`config.mk`:
```
export PLATFORM = ihp-sg13g2
export DESIGN_NAME = multi_cycle_controller
export DESIGN_NICKNAME = d
export VERILOG_FILES = /design/src/rtl/multi_cycle_controller.sv
export SDC_FILE = /design/constraint.sdc
export NUM_CORES = 1
export LEC_CHECK = 0
export BUFFER_PORTS_ARGS = -buffer_cell sg13g2_buf_1
export CAP_MARGIN = 20
export CORE_UTILIZATION = 34
export CTS_CLUSTER_SIZE = 4
export DETAILED_ROUTE_END_ITERATION = 6
export GPL_ROUTABILITY_DRIVEN = 0
export PLACE_DENSITY_LB_ADDON = 0.08
export SYNTH_ARGS = -nofsm -noshare
export SYNTH_HDL_FRONTEND = slang
export SYNTH_SLANG_ARGS = --single-unit
```
`constraint.sdc`:
```
create_clock -name i_clk -period 0.9 [get_ports i_clk]
set_clock_uncertainty 0.1 [all_clocks]
set_input_delay 0.045 -clock i_clk [delete_from_list [all_inputs] [get_ports i_clk]]
set_output_delay 0.045 -clock i_clk [all_outputs]
set_load 0.005 [all_outputs]
```
`src/rtl/multi_cycle_controller.sv`:
```
// multi_cycle_controller: control FSM for the multi-cycle RISC-V core.
// Steps the shared ALU, the unified memory port, the register file and the
// PC/IR latches through IF, ID, EX, MEM, WB and an absorbing HALT state.
// Optional feature macro: MC_PERF_COUNTERS_EN adds cycle/retired counters.
//
// Handshake: a memory request (mem_read or mem_write, never both) is held
// with a stable i_or_d until the cycle i_mem_ready=1; that cycle completes
// the access. i_mem_ready is ignored outside IF and MEM.
module multi_cycle_controller (
  input  logic        i_clk,
  input  logic        i_reset_n,
  input  logic [6:0]  i_opcode,
  input  logic        i_bcond,
  input  logic        i_ecall_halt,
  input  logic        i_mem_ready,
  output logic        o_pc_write,
  output logic        o_ir_write,
  output logic        o_i_or_d,
  output logic        o_mem_read,
  output logic        o_mem_write,
  output logic        o_reg_write,
  output logic [1:0]  o_wb_sel,
  output logic        o_alu_src_a,
  output logic [1:0]  o_alu_src_b,
  output logic        o_alu_use_ctrl,
  output logic [1:0]  o_pc_source,
  output logic        o_illegal_inst,
  output logic        o_is_halted,
  output logic [31:0] o_cycle_count,
  output logic [31:0] o_retired_count,
  output logic [2:0]  o_dbg_state
);

  typedef enum logic [2:0] {
    S_IF   = 3'd0,
    S_ID   = 3'd1,
    S_EX   = 3'd2,
    S_MEM  = 3'd3,
    S_WB   = 3'd4,
    S_HALT = 3'd5
  } state_t;

  localparam logic [6:0] OP_R      = 7'b0110011;
  localparam logic [6:0] OP_I      = 7'b0010011;
  localparam logic [6:0] OP_LOAD   = 7'b0000011;
  localparam logic [6:0] OP_STORE  = 7'b0100011;
  localparam logic [6:0] OP_BRANCH = 7'b1100011;
  localparam logic [6:0] OP_JAL    = 7'b1101111;
  localparam logic [6:0] OP_JALR   = 7'b1100111;
  localparam logic [6:0] OP_ECALL  = 7'b1110011;

  state_t r_state;
  state_t w_next;

  logic       w_is_alu, w_is_load, w_is_store, w_is_branch;
  logic       w_is_jal, w_is_jalr, w_is_ecall, w_known;
  logic       w_enter_halt, w_retire;
  logic       w_pc_write, w_ir_write, w_i_or_d, w_mem_read, w_mem_write;
  logic       w_reg_write, w_alu_src_a, w_alu_use_ctrl, w_illegal, w_halted;
  logic [1:0] w_wb_sel, w_alu_src_b, w_pc_source;

  assign w_is_alu    = (i_opcode == OP_R) || (i_opcode == OP_I);
  assign w_is_load   = (i_opcode == OP_LOAD);
  assign w_is_store  = (i_opcode == OP_STORE);
  assign w_is_branch = (i_opcode == OP_BRANCH);
  assign w_is_jal    = (i_opcode == OP_JAL);
  assign w_is_jalr   = (i_opcode == OP_JALR);
  assign w_is_ecall  = (i_opcode == OP_ECALL);
  assign w_known     = w_is_alu | w_is_load | w_is_store | w_is_branch |
                       w_is_jal | w_is_jalr | w_is_ecall;

  // ECALL with the halt compare true retires on entry to HALT (no PC write)
  assign w_enter_halt = (r_state == S_ID) && w_is_ecall && i_ecall_halt;
  assign w_retire     = w_pc_write | w_enter_halt;

  // State register: asynchronous return to IF on reset
  always_ff @(posedge i_clk or negedge i_reset_n) begin
    if (!i_reset_n) r_state <= S_IF;
    else            r_state <= w_next;
  end

  // Next state and raw datapath controls from state, opcode, bcond and handshake
  always_comb begin
    w_next         = r_state;
    w_pc_write     = 1'b0;
    w_ir_write     = 1'b0;
    w_i_or_d       = 1'b0;
    w_mem_read     = 1'b0;
    w_mem_write    = 1'b0;
    w_reg_write    = 1'b0;
    w_wb_sel       = 2'b00;
    w_alu_src_a    = 1'b0;
    w_alu_src_b    = 2'b00;
    w_alu_use_ctrl = 1'b0;
    w_pc_source    = 2'b00;
    w_illegal      = 1'b0;
    w_halted       = 1'b0;
    case (r_state)
      S_IF: begin
        w_mem_read = 1'b1;
        if (i_mem_ready) begin
          w_ir_write = 1'b1;
          w_next     = S_ID;
        end
      end
      S_ID: begin
        // PC + imm goes into ALUOut for a later branch/JAL target
        w_alu_src_b = 2'b01;
        if (w_is_ecall && i_ecall_halt) begin
          w_next = S_HALT;
        end else if (w_is_ecall || !w_known) begin
          w_illegal  = !w_known;
          w_pc_write = 1'b1;
          w_next     = S_IF;
        end else begin
          w_next = S_EX;
        end
      end
      S_EX: begin
        w_next = S_IF;
        if (w_is_alu) begin
          w_alu_src_a    = 1'b1;
          w_alu_src_b    = (i_opcode == OP_I) ? 2'b01 : 2'b00;
          w_alu_use_ctrl = 1'b1;
          w_next         = S_WB;
        end else if (w_is_load || w_is_store) begin
          w_alu_src_a = 1'b1;
          w_alu_src_b = 2'b01;
          w_next      = S_MEM;
        end else if (w_is_branch) begin
          w_alu_src_a    = 1'b1;
          w_alu_use_ctrl = 1'b1;
          w_pc_write     = 1'b1;
          w_pc_source    = i_bcond ? 2'b01 : 2'b00;
        end else if (w_is_jal) begin
          w_reg_write = 1'b1;
          w_wb_sel    = 2'b10;
          w_pc_write  = 1'b1;
          w_pc_source = 2'b01;
        end else if (w_is_jalr) begin
          w_alu_src_a = 1'b1;
          w_alu_src_b = 2'b01;
          w_reg_write = 1'b1;
          w_wb_sel    = 2'b10;
          w_pc_write  = 1'b1;
          w_pc_source = 2'b10;
        end
      end
      S_MEM: begin
        w_i_or_d    = 1'b1;
        w_mem_read  = w_is_load;
        w_mem_write = w_is_store;
        if (i_mem_ready) begin
          if (w_is_load) begin
            w_next = S_WB;
          end else begin
            w_pc_write = 1'b1;
            w_next     = S_IF;
          end
        end
      end
      S_WB: begin
        w_reg_write = 1'b1;
        w_wb_sel    = w_is_load ? 2'b01 : 2'b00;
        w_pc_write  = 1'b1;
        w_next      = S_IF;
      end
      S_HALT: begin
        w_halted = 1'b1;
      end
      default: begin
        w_next = S_IF;
      end
    endcase
  end

  // Force every output low while reset is held, including the fetch request
  always_comb begin
    o_pc_write     = i_reset_n & w_pc_write;
    o_ir_write     = i_reset_n & w_ir_write;
    o_i_or_d       = i_reset_n & w_i_or_d;
    o_mem_read     = i_reset_n & w_mem_read;
    o_mem_write    = i_reset_n & w_mem_write;
    o_reg_write    = i_reset_n & w_reg_write;
    o_wb_sel       = i_reset_n ? w_wb_sel : 2'b00;
    o_alu_src_a    = i_reset_n & w_alu_src_a;
    o_alu_src_b    = i_reset_n ? w_alu_src_b : 2'b00;
    o_alu_use_ctrl = i_reset_n & w_alu_use_ctrl;
    o_pc_source    = i_reset_n ? w_pc_source : 2'b00;
    o_illegal_inst = i_reset_n & w_illegal;
    o_is_halted    = i_reset_n & w_halted;
  end

  assign o_dbg_state = r_state;

`ifdef MC_PERF_COUNTERS_EN
  logic [31:0] r_cycle_count;
  logic [31:0] r_retired_count;

  // Performance counters: both freeze in HALT and wrap naturally
  always_ff @(posedge i_clk or negedge i_reset_n) begin
    if (!i_reset_n) begin
      r_cycle_count   <= 32'd0;
      r_retired_count <= 32'd0;
    end else if (r_state != S_HALT) begin
      r_cycle_count <= r_cycle_count + 32'd1;
      if (w_retire) r_retired_count <= r_retired_count + 32'd1;
    end
  end

  assign o_cycle_count   = r_cycle_count;
  assign o_retired_count = r_retired_count;
`else
  logic w_unused_retire;
  assign w_unused_retire = w_retire;
  assign o_cycle_count   = 32'd0;
  assign o_retired_count = 32'd0;
`endif

endmodule

```
Word level (Yosys, flattened, before mapping)
Cells that the tools add are included.
- equal/unequal tests: 15
- multiplexer cells: 63
- bitwise operators: 17
- reductions and logical operators: 7
- operators with widths (cell ; number):
    two-way mux 1 bit ; 37
    two-way mux 2 bit ; 15
    equality test 7 bit, second input constant ; 4
    two-way mux 3 bit ; 5
    one-hot mux 3 bit (5 select lines) ; 1
    equality test 7 x 6 -> 1 bit, second input constant ; 2
    AND 1 bit ; 10
    equality test 7 x 2 -> 1 bit, second input constant ; 1
    equality test 7 x 5 -> 1 bit, second input constant ; 1
    equality test 3 x 2 -> 1 bit, second input constant ; 2
    equality test 3 bit, second input constant ; 2
    bitwise OR 1 bit ; 6
    one-hot mux 1 bit (2 select lines) ; 3
    inequality test 2 bit, second input constant ; 2
    one-hot mux 1 bit (4 select lines) ; 1
    one-hot mux 2 bit (2 select lines) ; 1
    equality test 3 x 1 -> 1 bit, second input constant ; 1
    logical NOT 3 bit ; 1
    logical OR 1 bit ; 3
    AND reduction 3 bit ; 1
    logical AND 1 bit ; 1
    logical NOT 1 bit ; 1
    inverter 1 bit ; 1
- bits in registers: 3
- input port bits: 12
- output and inout port bits: 83

Longest topological paths before layout
Gate-level depths: netlist of run 1.
- depth after elaboration: 14
- gate-level depth with buffers: 5
- gate-level depth less buffers: 5

Least setup slack after synthesis of run 1
OpenSTA, ideal clock, no wires.
- path type: register to register
- from: reg r_state[0], in the netlist o_dbg_state[0]
- to: reg r_state[0], in the netlist o_dbg_state[0]
- library setup time: 0.117 ns
- data arrival time: 0.770 ns
- path slack: -0.087 ns
- stages on the path, launching flop included: 6
- path buffers: 0
- cell sequence: dfrbpq_1 nor2b_2 a22oi_1 or4_1 nand2_1 a21o_1
- word-level cells in the longest chain between the ends: 3
- elaborated cells on any way between the ends: 10
- classes of those cells: eq/ne (6); mux (1); bitwise (1); reduce/logical (2)
- RTL lines (item ; RTL line ; source):
    from (decl) ; 52 ; state_t r_state;
    from (signal assigned) ; 79 ; else r_state <= w_next;
    equality test 3 x 2 -> 1 bit (tied with other cells) ; 98 ; case (r_state)
    inequality test 2 bit (no source line) or inverter 1 bit (tied branches) ; -- ;
    AND reduction 3 bit (no source line) ; -- ;
Several ways; a longest one is shown, not always the timed one.
A chain may end at the register's enable or synchronous reset.

Worst setup path in the final report of run 1
- from: reg r_state[1], in the netlist o_dbg_state[1]
- to: reg r_state[1], in the netlist o_dbg_state[1]
Same word-level chain as after synthesis.

==> impl_metrics.json, run 1 <==
{
  "routed_wire_length_per_instance_um": 20.5,
  "status": "finished, violations left",
  "gr_util_all_layers_pct": 6.29,
  "antenna_cells": 0,
  "routed-via-count": 937,
  "cp_data_required_time_ns": 0.81,
  "timing_worst_slew_pin_value_ns": 0.174,
  "clock_path_buffers": 2,
  "initial_cell_density_of_the_core_pct": 36.4,
  "syn_avg_cell_area_um2": 9.43,
  "grt_setup_unrepaired": "true",
  "placement.io_buffers": 29,
  "grt_antenna_before_repair": 0,
  "static-leakage-power_nw": 112,
  "multiInputGateArea_um2": 787,
  "global_route_wire_length_before_repair_um": 6850,
  "fmaxAchievable_mhz": 993,
  "drv_fanout": 0,
  "place.detailed.instances": 213,
  "end_kind": "register",
  "tritoncts": "done",
  "layout-area-overhead-vs-synth_pct": 53.2,
  "post-layout-total-power_uw": 513,
  "avgViaCountPerCell": 4.20,
  "netlist_top_cells_area": "buf_1 (34%), dfrbpq_1 (11%), a21oi_1 (5.9%)",
  "detailed_place.area_um2": 1880,
  "vdd_ir_drop_max_mv": 0.784,
  "pin_count_of_the_biggest_net_entering_global_routing": 8,
  "post_route_cells_drive_above_1_share_pct": 21.5,
  "htree_num_levels": 1,
  "share_of_the_synthesized_area_in_the_top_cell_type_pct": 33.8,
  "yosys_warnings": 1,
  "floorplan.die_area_um2": 9810,
  "yosys_register_bits": 3,
  "max_cap_viol_count": 0,
  "finish.instance_area_um2": 2140,
  "finalWorstSetupSlack_ns": -0.107,
  "syn_inst": 148,
  "grt_overflow_total": 0,
  "post-route-drc-count": 0,
  "crit_path_start_kind": "register",
  "cts_clock_pin_slew_for_the_worst_setup_and_hold_paths_ns": 0.03,
  "synthesis.area_um2": 1400,
  "cts_root_buf": "buf_2",
  "core.rowCount": 16,
  "layoutNonFillerInstCount": 223,
  "largest_register_ff_count": 3,
  "seq_area_frac_synth_pct": 10.5,
  "detailedPlacementHpwl_um": 4030,
  "nNetsFinal": 236,
  "power_density_nw_per_um2": 240,
  "num_tap_cells": 0,
  "worst_slew_margin_relative_to_its_limit_pct": 93.1,
  "fin_crit_ns": 1.01,
  "register_area_um2": 152,
  "fillers": 239,
  "place_ws_ns": -0.0795,
  "die-height_um": 99.1,
  "die-width_um": 99.1,
  "worst_hold_path_type": "in -> async",
  "most_frequent_standard_cell_in_the_layout_excluding_fill_and_tap_cells": "tielo",
  "cp_max_fo": 5,
  "numCtsBuffers": 3,
  "synth_cell_types": 27,
  "post-route-util_pct": 55.8,
  "fp.coreArea_um2": 3830,
  "critical_path_arrival_ns": 0.92,
  "drt_iter0_drc": 41,
  "final.period_utilization_pct": 112,
  "synth_top_cell_by_area": "buf_1",
  "top_level_pins": 95,
  "finalSetupViolations": 16,
  "wirelength_um": 4580,
  "clkSinkCount": 3,
  "most-common-layout-cells": "tielo (65), buf_1 (52), buf_2 (19)",
  "crit_type": "reg -> reg",
  "hold_viol": 0,
  "report.final.slew_viol_count": 0,
  "first_global_vias": 1063,
  "final_antenna_net_count": 0,
  "dr.pass1.iters": 4,
  "failed_checks": "negative setup slack",
  "worstSkewPairLatency_ns": 0.14
}
worst paths after layout:
path | start | endpoint | slack (ns) | cells past startpoint
hold reg to reg | o_dbg_state[2]$_DFFE_PN0P_ | o_dbg_state[1]$_DFFE_PN0P_ | 0.26 | 2
min in group i_clk | i_mem_ready | o_dbg_state[0]$_DFFE_PN0P_ | 0.17 | 4
hold / removal | i_reset_n | o_dbg_state[0]$_DFFE_PN0P_ | 0.14 | 2
setup reg to reg | o_dbg_state[1]$_DFFE_PN0P_ | o_dbg_state[1]$_DFFE_PN0P_ | -0.11 | 7
setup / recovery | o_dbg_state[1]$_DFFE_PN0P_ | o_dbg_state[1]$_DFFE_PN0P_ | -0.11 | 7
max in group asynchronous | i_reset_n | o_dbg_state[2]$_DFFE_PN0P_ | 0.54 | 2
timing repair:
| action | in CTS | in global routing |
|---|---|---|
| gates resized for setup | 25 | 13 |
| setup buffers | 7 | 0 |
| pin swaps | 7 | 4 |
| endpoints found under the setup margin | 18 | 18 |
| hold buffers | 0 | 0 |
Yosys cell counts:
cell,n
a21oi_1,9
and2_1,3
nand3_1,8
nand2_1,7
inv_4,1
or4_1,2
a21o_1,2
nor4_2,1
nor2b_2,1
nor3_1,7
buf_4,2
buf_1,65
inv_1,4
nand3b_1,1
o21ai_1,3
nand2_2,1
nand2b_1,3
tielo,1
nor2_1,8
nor2b_1,3
and3_1,3
dfrbpq_1,3
or3_1,1
a22oi_1,4
nor3_2,2
nor4_1,2
nand4_1,1
logic make-up (layout without fill, tap and decap cells):
family | after synthesis | after routing | synth area share, %
buffers and inverters | 72 | 83 | 38.2
and+or+nand+nor | 54 | 54 | 38.0
AOI/OAI and AO/OA | 18 | 18 | 12.7
DFF | 3 | 3 | 10.5
other | 1 | 65 | 0.520
per-stage QoR:
stage	hold WS [ns]	TNS, ns
after global placement	0.221	-0.350
final	0.135	-1.10
after floorplan	0.0188	-0.0411
after CTS	0.140	-1.05
after detailed placement	0.217	-0.350
after global routing	0.151	-2.26
critical path, cell delays in order (launching register included):
cell	delay [ns]
dfrbpq_2	0.21
inv_4	0.04
buf_2	0.09
buf_1	0.09
nor3_1	0.11
a21oi_1	0.07
buf_1	0.09
a21oi_1	0.07
layout make-up:
class,count,area share (%)
inverters,5,1.78
flip-flops and latches,3,7.13
clock inverters,1,0.255
tie cells,65,22.1
clock buffers,3,1.27
repair buffers,74,30.6
multi-input cells,72,36.8
power by group:
group / total (mW) / internal, mW / switching (mW)
clock network: 0.114 / 0.0683 / 0.0452
registers: 0.191 / 0.187 / 0.00355
logic: 0.208 / 0.0879 / 0.120
layer usage:
layer	share of wire (%)	GRT usage, %	wire length, um	up-vias
Metal5	0	0	0	-
Metal2	53	15.5	2410	409
Metal1	-	-	-	518
Metal4	0.72	0	33	0
Metal3	47	10.3	2140	10
Note: power is estimated with default switching activity, not from simulation.
==> run 2: changes to the inputs <==
--- a/config.mk
+++ b/config.mk
@@ -12,6 +12,7 @@
 export DETAILED_ROUTE_END_ITERATION = 6
 export GPL_ROUTABILITY_DRIVEN = 0
 export PLACE_DENSITY_LB_ADDON = 0.08
+export SKIP_LAST_GASP = 1
 export SYNTH_ARGS = -nofsm -noshare
 export SYNTH_HDL_FRONTEND = slang
 export SYNTH_SLANG_ARGS = --single-unit
==> run 2 against run 1 <==
The run still ends with negative setup slack unresolved. Core utilization barely moved. First-iteration DRC count rose by 4.9%. Die area did not move. Critical path type unchanged.
==> impl_metrics.json, run 2 (same netlist as run 1, synthesis figures left out) <==
{
  "max_cap_viol_count": 0,
  "die-width_um": 99.1,
  "initial_cell_density_of_the_core_pct": 36.4,
  "finalSetupViolations": 16,
  "route.metal3.wl_um": 2150,
  "drv_fanout": 0,
  "clkSinkCount": 3,
  "worst_slew_margin_relative_to_its_limit_pct": 93.1,
  "crit_type": "reg -> reg",
  "fp.coreArea_um2": 3830,
  "route.metal4.wl_um": 33,
  "report.final.slew_viol_count": 0,
  "antenna_cells": 0,
  "most-common-layout-cells": "tielo (65), buf_1 (53), buf_2 (18)",
  "worst_hold_path_type": "in -> async",
  "die-height_um": 99.1,
  "post_route_cells_drive_above_1_share_pct": 21.1,
  "setup_total_negative_slack_ns": -1.11,
  "busiest_layer": "Metal2",
  "grt_antenna_before_repair": 0,
  "first_global_vias": 1063,
  "grt_setup_unrepaired": "true",
  "most_frequent_standard_cell_in_the_layout_excluding_fill_and_tap_cells": "tielo",
  "wirelength_um": 4580,
  "worstSkewPairLatency_ns": 0.14,
  "layout-area-overhead-vs-synth_pct": 53.1,
  "crit_path_start_kind": "register",
  "critPathTopFamily": "buffers and inverters",
  "status": "finished, violations left",
  "static-leakage-power_nw": 112,
  "number_of_stages_on_the_worst_setup_path": 7,
  "timing.critical_path.cells": "inv_4 -> buf_2 -> buf_1 -> nor3_1 -> a21oi_1 -> buf_1 -> a21oi_1",
  "numCtsBuffers": 3,
  "finalWorstSetupSlack_ns": -0.108,
  "fmaxAchievable_mhz": 992,
  "avgViaCountPerCell": 4.22,
  "tritoncts": "done",
  "metal2Wirelength_um": 2400,
  "gr_util_all_layers_pct": 6.29,
  "placement.io_buffers": 29,
  "globalRoutemetal2Util_pct": 15.5,
  "cpMaxStageDelayCell": "dfrbpq_2",
  "largest_register_ff_count": 3,
  "cp_data_required_time_ns": 0.81,
  "timing_worst_slew_pin_value_ns": 0.173,
  "power_density_nw_per_um2": 240,
  "detailedPlacementHpwl_um": 4030,
  "cts_clock_pin_slew_for_the_worst_setup_and_hold_paths_ns": 0.03,
  "drt_iter0_drc": 43,
  "pin_count_of_the_biggest_net_entering_global_routing": 8,
  "final.period_utilization_pct": 112,
  "end_kind": "register",
  "cp_max_fo": 5,
  "worstPathBufferInverterCount": 4,
  "global_route.usage.metal3_pct": 10.3,
  "cts_root_buf": "buf_2",
  "core.rowCount": 16,
  "slowest_delay_ns": 0.21,
  "global_route_wire_length_before_repair_um": 6850,
  "top_level_pins": 95,
  "grt_overflow_total": 0,
  "critical_path_arrival_ns": 0.92,
  "nNetsFinal": 236,
  "routed_wire_length_per_instance_um": 20.6,
  "vdd_ir_drop_max_mv": 0.784,
  "dr.pass1.iters": 4,
  "routed-via-count": 940,
  "r2r.worst_path.cells": 7,
  "post-route-util_pct": 55.7,
  "floorplan.die_area_um2": 9810,
  "htree_num_levels": 1,
  "fin_crit_ns": 1.01,
  "num_tap_cells": 0,
  "globalRoutemetal4Util_pct": 0,
  "post_cts_hold_buffer_count": 0,
  "failed_checks": "negative setup slack",
  "post-route-drc-count": 0,
  "hold_viol": 0,
  "final_antenna_net_count": 0,
  "clock_path_buffers": 2
}
-- run 2: what timing repair did --
item	in CTS	in global routing
endpoints found under the setup margin	18	18
setup buffers	7	0
pin swaps	7	3
gates resized for setup	25	12
-- run 2: layer usage --
layer / share of wire, % / up-vias
Metal5: 0 / -
Metal4: 0.72 / 0
Metal3: 47 / 10
Metal2: 52 / 412
Metal1: - / 518
-- run 2: area by class of cell --
| cell class | count | area [um2] |
|---|---|---|
| tie cells | 65 | 472 |
| multi-input cells | 72 | 787 |
| clock inverters | 1 | 5.44 |
| inverters | 5 | 38.1 |
| repair buffers | 74 | 653 |
| clock buffers | 3 | 27.2 |
| fillers | 240 | 1700 |
| flip-flops and latches | 3 | 152 |
-- run 2: report_power, final --
part           total [mW]  internal [mW]  switching [mW]
combinational       0.208         0.0875           0.120
clock               0.114         0.0683          0.0452
sequential          0.191          0.187         0.00355
-- run 2: stage by stage --
step	cell area [um2]	std cells	hold slack [ns]	setup WS (ns)	power [mW]
floorplan	1860	212	0.0188	-0.0411	0.324
detailed placement	1880	213	0.217	-0.0795	0.338
finish	2140	223	0.136	-0.108	0.512
global placement	1880	213	0.221	-0.0810	0.337
global route	2140	223	0.151	-0.185	0.552
CTS	2080	223	0.140	-0.106	0.484
-- run 2: final timing paths --
check / startpoint / to / slack, ns
min: i_reset_n / o_dbg_state[0]$_DFFE_PN0P_ / 0.14
max in group asynchronous: i_reset_n / o_dbg_state[2]$_DFFE_PN0P_ / 0.54
min in group i_clk: i_mem_ready / o_dbg_state[0]$_DFFE_PN0P_ / 0.16
max reg2reg: o_dbg_state[1]$_DFFE_PN0P_ / o_dbg_state[1]$_DFFE_PN0P_ / -0.11
max: o_dbg_state[1]$_DFFE_PN0P_ / o_dbg_state[1]$_DFFE_PN0P_ / -0.11
min reg2reg: o_dbg_state[2]$_DFFE_PN0P_ / o_dbg_state[1]$_DFFE_PN0P_ / 0.26
==> run 3: changes to the inputs <==
--- a/config.mk
+++ b/config.mk
@@ -5,13 +5,14 @@
 export SDC_FILE = /design/constraint.sdc
 export NUM_CORES = 1
 export LEC_CHECK = 0
+export ABC_CLOCK_PERIOD_IN_PS = 900
 export BUFFER_PORTS_ARGS = -buffer_cell sg13g2_buf_1
 export CAP_MARGIN = 20
 export CORE_UTILIZATION = 34
 export CTS_CLUSTER_SIZE = 4
 export DETAILED_ROUTE_END_ITERATION = 6
 export GPL_ROUTABILITY_DRIVEN = 0
-export PLACE_DENSITY_LB_ADDON = 0.08
+export PLACE_DENSITY = 0.81
 export SKIP_LAST_GASP = 1
 export SYNTH_ARGS = -nofsm -noshare
 export SYNTH_HDL_FRONTEND = slang
==> run 3 against run 2 <==
Sequential power barely moved. Highest routed layer unchanged. The flow still finishes with violations (negative setup slack). Final area fell by 1.7%. Cell count rose by 3.6%.
==> impl_metrics.json, run 3 (same netlist as run 1, synthesis figures left out) <==
{
  "floorplan.die_area_um2": 9810,
  "clock_path_buffers": 2,
  "drv_fanout": 0,
  "post-route-drc-count": 0,
  "cp_data_required_time_ns": 0.83,
  "fp.coreArea_um2": 3830,
  "power_density_nw_per_um2": 232,
  "worst_r2r_endpoint": "o_dbg_state[0]$_DFFE_PN0P_",
  "net-switching-power_uw": 164,
  "layoutNonFillerInstCount": 231,
  "grt_setup_unrepaired": "true",
  "timing.hold.worst.start": "i_mem_ready",
  "static-leakage-power_nw": 111,
  "r2r.worst_path.cells": 7,
  "timing_worst_slew_pin_value_ns": 0.210,
  "whs_ns": 0.135,
  "vdd_ir_drop_max_mv": 2.95,
  "critical_path_arrival_ns": 0.97,
  "grt_overflow_total": 0,
  "final_antenna_net_count": 0,
  "finalWorstSetupSlack_ns": -0.139,
  "post_cts_hold_buffer_count": 0,
  "finalSetupViolations": 16,
  "report.final.slew_viol_count": 0,
  "timing.rr.start": "o_dbg_state[0]$_DFFE_PN0P_",
  "failed_checks": "negative setup slack",
  "cp_max_fo": 4,
  "drt_iter0_drc": 78,
  "pin_count_of_the_biggest_net_entering_global_routing": 8,
  "crit_type": "reg -> reg",
  "core.rowCount": 16,
  "die-width_um": 99.1,
  "post-layout-total-power_uw": 486,
  "min_path_cells": 3,
  "most_frequent_standard_cell_in_the_layout_excluding_fill_and_tap_cells": "tielo",
  "power.switching_fraction_pct": 33.8,
  "share_of_power_burned_in_registers_pct": 39.4,
  "largest_register_ff_count": 3,
  "nNetsFinal": 244,
  "place_ws_ns": -0.0714,
  "clkSinkCount": 3,
  "pwr-share-comb_pct": 37.2,
  "grt_antenna_before_repair": 0,
  "worst_hold_path_type": "in -> reg",
  "htree_num_levels": 1,
  "initial_cell_density_of_the_core_pct": 36.4,
  "status": "finished, violations left",
  "p_clk_share_pct": 23.4,
  "place.detailed.instances": 213,
  "tritoncts": "done",
  "detailed_place.area_um2": 1860,
  "cts_root_buf": "buf_2",
  "max_cap_viol_count": 0,
  "end_kind": "register",
  "hold_viol": 0,
  "numCtsBuffers": 3,
  "first_global_vias": 1001,
  "most-common-layout-cells": "tielo (65), buf_1 (63), buf_2 (21)",
  "final.period_utilization_pct": 115,
  "finish.instance_area_um2": 2100,
  "crit_path_start_kind": "register",
  "timing.hold.worst_endpoint": "o_dbg_state[2]$_DFFE_PN0P_",
  "antenna_cells": 0,
  "worst_slew_margin_relative_to_its_limit_pct": 91.6,
  "global_route_wire_length_before_repair_um": 6680,
  "num_tap_cells": 0,
  "fmaxAchievable_mhz": 962,
  "routed-via-count": 976,
  "timing.reg2reg.setup_slack_ns": -0.14,
  "layout-area-overhead-vs-synth_pct": 50.5,
  "detailedPlacementHpwl_um": 4010,
  "wirelength_um": 4820,
  "routed_wire_length_per_instance_um": 20.8,
  "dr.pass1.iters": 4,
  "die-height_um": 99.1,
  "worstSkewPairLatency_ns": 0.14,
  "post_route_cells_drive_above_1_share_pct": 18.6,
  "placement.io_buffers": 29,
  "gr_util_all_layers_pct": 6.43,
  "cell_internal_pwr_uw": 322,
  "top_level_pins": 95,
  "fin_crit_ns": 1.04,
  "cts_clock_pin_slew_for_the_worst_setup_and_hold_paths_ns": 0.03,
  "avgViaCountPerCell": 4.23
}
[run 3: changes by cell type in the layout (fill, tap and decap cells not counted), sizes merged]
cell  previous run  this run
buf             77        85
[run 3: what timing repair did]
item,CTS,global route
pin swaps,10,7
setup buffers,12,5
setup endpoints to repair,16,18
gates resized for setup,20,10
[run 3: power by group through the flow]
| stage | Clock, mW | Combinational [mW] | Sequential (mW) |
|---|---|---|---|
| after global placement | 0 | 0.142 | 0.193 |
| after floorplan | 0 | 0.130 | 0.194 |
| final | 0.114 | 0.181 | 0.191 |
| after detailed placement | 0 | 0.145 | 0.193 |
| after CTS | 0.116 | 0.159 | 0.192 |
| after global routing | 0.131 | 0.210 | 0.192 |
[run 3: through the flow]
step                setup TNS (ns)  util, %
global route                 -2.35     54.8
CTS                         -0.755     53.7
floorplan                  -0.0411        -
finish                       -1.16     54.8
global placement            -0.184     48.5
detailed placement          -0.286     48.5
[run 3: worst max path at each step]
stage / from / to / slack, ns / cells past startpoint
after floorplan: o_dbg_state[0]$_DFFE_PN0P_ / o_dbg_state[0]$_DFFE_PN0P_ / -0.04 / 5
after global placement: i_opcode[0] / o_pc_write / -0.04 / 7
after CTS: o_dbg_state[0]$_DFFE_PN0P_ / o_pc_write / -0.08 / 6
final: o_dbg_state[0]$_DFFE_PN0P_ / o_dbg_state[0]$_DFFE_PN0P_ / -0.14 / 7
after detailed placement: i_opcode[0] / o_pc_write / -0.07 / 7
after global routing: o_dbg_state[1]$_DFFE_PN0P_ / o_pc_write / -0.21 / 6
[run 3: area by class of cell]
cell class	instances	area, um2
fill	252	1730
multi-input combinational	72	766
timing repair buffer	82	644
tie	65	472
sequential	3	152
inverter	5	32.7
clock buffer	3	27.2
clock inverter	1	5.44
[run 3: worst max-delay path, stage by stage (launching register included)]
cell	delay, ns
dfrbpq_2	0.20
buf_2	0.08
buf_1	0.07
nor2b_1	0.07
a22oi_1	0.07
or4_1	0.18
nand2_1	0.05
a21o_1	0.10
[run 3: routing by layer]
layer | share of wire, % | vias up | GRT usage (%) | wire length, um
Metal2 | 50 | 419 | 15.6 | 2420
Metal5 | 0 | - | 0 | 0
Metal1 | - | 533 | - | -
Metal3 | 46 | 24 | 10.3 | 2230
Metal4 | 3.5 | 0 | 0.510 | 168
